===== src/rtl/stream_pkg.sv =====
// Shared stream beat definitions used by the packet FIFO and the arbiter glue code.
// A beat is packed as {last, qos, data} with last in the MSB.
package stream_pkg;

  localparam int STREAM_DATA_W = 8;
  localparam int STREAM_QOS_W  = 4;
  localparam int STREAM_BEAT_W = STREAM_DATA_W + STREAM_QOS_W + 1;

  typedef struct packed {
    logic                     last;
    logic [STREAM_QOS_W-1:0]  qos;
    logic [STREAM_DATA_W-1:0] data;
  } stream_beat_t;

  function automatic logic [STREAM_BEAT_W-1:0] pack_beat(
    input logic                     last,
    input logic [STREAM_QOS_W-1:0]  qos,
    input logic [STREAM_DATA_W-1:0] data
  );
    return {last, qos, data};
  endfunction

  function automatic stream_beat_t unpack_beat(input logic [STREAM_BEAT_W-1:0] beat);
    return stream_beat_t'(beat);
  endfunction

endpackage


===== src/rtl/stream_fifo_mem.sv =====
// Beat storage for the packet FIFO: synchronous write, asynchronous read, no reset.
// The contents are meaningful only where the owner's pointers say so.
module stream_fifo_mem
  import stream_pkg::*;
#(
  parameter int DEPTH = 16,
  parameter int W     = STREAM_BEAT_W,
  localparam int AW   = $clog2(DEPTH)
) (
  input  logic          clk,
  input  logic          we,
  input  logic [AW-1:0] waddr,
  input  logic [W-1:0]  wdata,
  input  logic [AW-1:0] raddr,
  output logic [W-1:0]  rdata
);

  logic [W-1:0] mem [DEPTH];

  always_ff @(posedge clk) begin
    if (we) mem[waddr] <= wdata;
  end

  assign rdata = mem[raddr];

endmodule


===== src/rtl/stream_packet_fifo.sv =====
// Store-and-forward packet buffer: the head is only released once a whole packet is stored,
// except when one oversize packet fills the FIFO, which switches to cut-through until its last beat.
module stream_packet_fifo
  import stream_pkg::*;
#(
  parameter int T_DATA_WIDTH = STREAM_DATA_W,
  parameter int T_QOS__WIDTH = STREAM_QOS_W,
  parameter int DEPTH        = 16,
  localparam int AW          = $clog2(DEPTH),
  localparam int CW          = $clog2(DEPTH + 1)
) (
  input  logic                    clk,
  input  logic                    rst_n,
  input  logic [T_DATA_WIDTH-1:0] s_data_i,
  input  logic [T_QOS__WIDTH-1:0] s_qos_i,
  input  logic                    s_last_i,
  input  logic                    s_valid_i,
  output logic                    s_ready_o,
  output logic [T_DATA_WIDTH-1:0] m_data_o,
  output logic [T_QOS__WIDTH-1:0] m_qos_o,
  output logic                    m_last_o,
  output logic                    m_valid_o,
  input  logic                    m_ready_i,
  output logic [CW-1:0]           level_o,
  output logic [CW-1:0]           pkt_count_o,
  output logic                    forced_o
);

  localparam int            W         = T_DATA_WIDTH + T_QOS__WIDTH + 1;
  localparam logic [AW:0]   PTR_ONE   = (AW + 1)'(1);
  localparam logic [CW-1:0] CNT_ONE   = CW'(1);
  localparam logic [CW-1:0] CNT_DEPTH = CW'(DEPTH);

  logic [AW:0]   wr_ptr, rd_ptr;
  logic [CW-1:0] level, pkt_count;
  logic          forced;
  logic          empty, full, wr, rd, wr_last, rd_last;
  logic [W-1:0]  wr_beat, rd_beat;

  // Extra pointer MSB separates full from empty when the address bits match.
  assign empty   = (wr_ptr == rd_ptr);
  assign full    = (wr_ptr[AW] != rd_ptr[AW]) && (wr_ptr[AW-1:0] == rd_ptr[AW-1:0]);

  assign s_ready_o = !full;
  assign m_valid_o = !empty && ((pkt_count != '0) || forced);
  assign wr        = s_valid_i && s_ready_o;
  assign rd        = m_valid_o && m_ready_i;
  assign wr_last   = wr && s_last_i;
  assign rd_last   = rd && m_last_o;

  assign wr_beat = {s_last_i, s_qos_i, s_data_i};
  assign {m_last_o, m_qos_o, m_data_o} = rd_beat;

  assign level_o     = level;
  assign pkt_count_o = pkt_count;
  assign forced_o    = forced;

  stream_fifo_mem #(
    .DEPTH (DEPTH),
    .W     (W)
  ) u_mem (
    .clk   (clk),
    .we    (wr),
    .waddr (wr_ptr[AW-1:0]),
    .wdata (wr_beat),
    .raddr (rd_ptr[AW-1:0]),
    .rdata (rd_beat)
  );

  always_ff @(posedge clk or negedge rst_n) begin
    if (!rst_n) begin
      wr_ptr <= '0;
      rd_ptr <= '0;
    end else begin
      if (wr) wr_ptr <= wr_ptr + PTR_ONE;
      if (rd) rd_ptr <= rd_ptr + PTR_ONE;
    end
  end

  always_ff @(posedge clk or negedge rst_n) begin
    if (!rst_n) begin
      level     <= '0;
      pkt_count <= '0;
    end else begin
      if (wr && !rd)      level <= level + CNT_ONE;
      else if (rd && !wr) level <= level - CNT_ONE;
      if (wr_last && !rd_last)      pkt_count <= pkt_count + CNT_ONE;
      else if (rd_last && !wr_last) pkt_count <= pkt_count - CNT_ONE;
    end
  end

  // A full FIFO with no complete packet can never release on its own, so cut through.
  always_ff @(posedge clk or negedge rst_n) begin
    if (!rst_n)                          forced <= 1'b0;
    else if (rd_last)                    forced <= 1'b0;
    else if (full && pkt_count == '0)    forced <= 1'b1;
  end

  a_pkt_le_level: assert property (@(posedge clk) disable iff (!rst_n) pkt_count <= level);
  a_level_ptrs:   assert property (@(posedge clk) disable iff (!rst_n) level == CW'(wr_ptr - rd_ptr));
  a_level_ovf:    assert property (@(posedge clk) disable iff (!rst_n) !(wr && !rd && level == CNT_DEPTH));
  a_level_unf:    assert property (@(posedge clk) disable iff (!rst_n) !(rd && !wr && level == '0));
  a_pkt_ovf:      assert property (@(posedge clk) disable iff (!rst_n)
                                   !(wr_last && !rd_last && pkt_count == CNT_DEPTH));
  a_pkt_unf:      assert property (@(posedge clk) disable iff (!rst_n)
                                   !(rd_last && !wr_last && pkt_count == '0));

endmodule


===== config.mk =====
export PLATFORM = ihp-sg13g2
export DESIGN_NAME = stream_packet_fifo
export DESIGN_NICKNAME = d
export VERILOG_FILES = /design/src/rtl/stream_pkg.sv /design/src/rtl/stream_fifo_mem.sv /design/src/rtl/stream_packet_fifo.sv
export SDC_FILE = /design/constraint.sdc
export NUM_CORES = 1
export LEC_CHECK = 0
export BUFFER_PORTS_ARGS = -buffer_cell sg13g2_buf_1
export CELL_PAD_IN_SITES_DETAIL_PLACEMENT = 0
export CELL_PAD_IN_SITES_GLOBAL_PLACEMENT = 2
export CORE_MARGIN = 18
export CORE_UTILIZATION = 25
export DETAILED_ROUTE_END_ITERATION = 10
export GPL_ROUTABILITY_DRIVEN = 1
export PLACE_DENSITY = 0.56
export SLEW_MARGIN = 20
export SYNTH_ARGS = -nofsm -noshare
export SYNTH_HDL_FRONTEND = slang
export SYNTH_SLANG_ARGS = --single-unit
export TNS_END_PERCENT = 10

===== constraint.sdc =====
create_clock -name clk -period 2.1 [get_ports clk]
set_input_delay 0 -clock clk [delete_from_list [all_inputs] [get_ports clk]]
set_output_delay 0 -clock clk [all_outputs]
set_load 0.05 [all_outputs]

==> reports/metrics.cfg <==
[placed_design]
gp_congestion=0.450
io_buffers=42
place_ws_ps=313
dp_hpwl_um=26100
dpl-instance-area_um2=21200

[routing]
vias=5926
postRouteAntennaNets=0
wl_metal4_um=181
first_pass_iters=6
drt-metal2-wl_um=18800
wl_um=37500
drc_errors=0
wl_metal3_um=18500
drt_iter0_drc=184
viasPerCell=5.93
wl_per_cell_um=37.5

[synthesis]
yosys.area.top_type_share_pct=57.1
yosys_warnings=1
syn_area_per_cell_um2=28.7
yosysMostFrequentCell=dfrbpq_1
synthTopCellsByCount=dfrbpq_1, mux2_1, mux4_1
yosys.cell_types.count=34
syn_inst=686
yosysTopAreaCell=dfrbpq_1
ys_ff_latch=229
synth-main-ff-cell=dfrbpq_1
synth_area_leaders=dfrbpq_1, mux2_1, mux4_1, buf_8, buf_1
syn_area_um2=19700
synth-seq-area-share_pct=57.1

[power_and_ir_drop]
comb_power_share_pct=29.1
p_sw_share_pct=24.5
vdd_drop_max_v=0.00703
p_per_area_nw_per_um2=841
power.internal_mw=14.8
power_frac_seq_pct=49.1
p_sw_mw=4.80
p_clk_share_pct=21.9
p_leak_nw=3530

[sta]
period_minus_slack_ps=1820
worst_slack_ps=276
hold_viol=0
period_share_pct=86.9
drv_fanout=0
finalSetupViolCount=0
rsz0062_at_grt=no
fin_skew_ps=7.30
maxSlewHeadroom_pct=77.9
finalSetupTns_ps=0
worst_pin_slew_ps=555
report.final.slew_viol_count=0
clock.fmax_ghz=0.548

[floorplanning]
ioPinCount=43
rows=73
die_w_um=316
start_util_pct=25.5
core_um2=77200
dieArea_um2=100000
die_h_um=316
tap_cells=0

[worst_hold_path]
hp-start=s_valid_i
min_to=pkt_count_o[0]
worstHoldPathCells=5
hp-class=in2reg

[global_routing]
track_usage_pct=4.97
grt_pass1_wl_um=54600
grt_pass1_vias=6613
overflow=0
grt_max_degree=9
grt_antenna_before_repair=0

[clocking]
cts_setup_buffers=0
clk_pin_slew_ps=30
cts_tree=done
cts_buffers=38
cts-root-buf=buf_16
clockBufferDepth=3
clock_sinks=229
clk_latency_ps=260
htree_levels=3

[setup_path]
criticalPathCategory=reg2out
cp_cell_sequence=buf_1 -> buf_1 -> mux4_1 -> mux4_1 -> buf_1
critical_path.top_delay_family=buffers and inverters
reg2regPathDepth=7
required_ps=2100
crit_slowest_cell=buf_1
start_kind=register
reg2reg_to=u_mem.mem[14][1]
path_buf_inv=3
crit_fanout=8
reg2reg_slack_ps=450
cpMostUsedCell=buf_1
end_kind=primary output
arrival_ps=1820
crit_cells=5
r2r_start=rd_ptr[1]
cpPeakStageDelay_ps=350

[final_layout]
nets=1015
area_delta_synth_final_pct=18.6
drive_gt1_share_pct=8.30
stdcell_area_um2=23300
antennaDiodeCount=0

[run_status]
status=finished clean

[run]
drv_cap=0

[cells in the final DEF, fill, tap and decap left out, types with 9 or more instances in the layout]
| cell type | Yosys | layout |
|---|---|---|
| mux2_1 | 215 | 215 |
| dlygate4sd3_1 | 0 | 12 |
| dfrbpq_1 | 229 | 229 |
| xnor2_1 | 14 | 14 |
| buf_2 | 4 | 13 |
| tiehi | 1 | 208 |
| nand2_1 | 10 | 10 |
| xor2_1 | 13 | 13 |
| buf_16 | 1 | 41 |
| nor2_1 | 9 | 9 |
| buf_1 | 38 | 103 |
| mux4_1 | 63 | 63 |
[worst max-delay path by stage]
| stage | startpoint | end |
|---|---|---|
| 6_report | rd_ptr[0] | m_qos_o[3] |
| 2_1_floorplan | wr_ptr[3] | u_mem.mem[12][10] |
| 3_5_place_dp | rd_ptr[0] | m_qos_o[1] |
| 3_3_place_gp | rd_ptr[0] | m_data_o[7] |
| 5_1_grt | rd_ptr[0] | m_qos_o[3] |
| 4_1_cts | rd_ptr[0] | m_qos_o[1] |
[routing by layer]
layer   vias to the layer above  GRT usage, %  share of wire, %
Metal2                     2734          11.2                50
Metal4                        0             0              0.48
Metal1                     3171             -                 -
Metal5                        -             0                 0
Metal3                       21          8.87                49
[layout make-up]
type | instances | area [um^2]
fill | 4895 | 53900
multi-input combinational | 379 | 7450
inverter | 5 | 27.2
sequential | 229 | 11200
clock buffer | 42 | 1880
tie | 208 | 1510
timing repair buffer | 137 | 1240
[power groups by stage]
stage                     clock [mW]  sequential [mW]  combinational, mW
final                           4.29             9.62               5.70
after global routing            4.52             9.83               6.17
after CTS                       4.35             9.66               5.84
after detailed placement           0             9.71               5.78
after global placement             0             9.72               5.80
after floorplan                    0             9.49               4.69
[stage by stage]
| step | hold slack, ps | std cells | power [mW] | util [%] |
|---|---|---|---|---|
| detailed placement | 210 | 946 | 15.5 | 27.5 |
| global placement | 204 | 946 | 15.5 | 27.5 |
| finish | 69.5 | 1000 | 19.6 | 30.2 |
| global route | 59.2 | 1000 | 20.5 | 30.2 |
| floorplan | 97.0 | 893 | 14.2 | - |
| CTS | 36.9 | 1000 | 19.9 | 30.2 |
[flip-flops by register name, summed over array words and instances (netlist names)]
register,flops
rd_ptr,5
level_o,5
u_mem.mem,208
wr_ptr,5
pkt_count_o,5
forced_o,1
[worst register-to-register path, delay by kind of cell (launching register included)]
kind                      cells  stage delay, ps
and+or+nand+nor               3             430
buffers and inverters         1             310
DFF                           1             250
muxes                         1             240
xor gates and xnor gates      1             160
AOI/OAI and AO/OA             1             130
[what timing repair did]
item,CTS,global route
setup endpoints to repair,0,5
hold endpoints to repair,24,0
resized for setup,0,3
hold buffers,12,0
[cell families (layout without fill, tap and decap cells)]
family,count (synthesis),count (layout),synth area share (%)
flops,229,229,57.1
xor+xnor,27,27,1.99
buf+inv,77,184,5.02
compound gates,11,11,0.636
other cells,1,208,0.0369
mux,278,278,32.0
simple gates,63,63,3.21
Power figures use the tool's default switching activity.
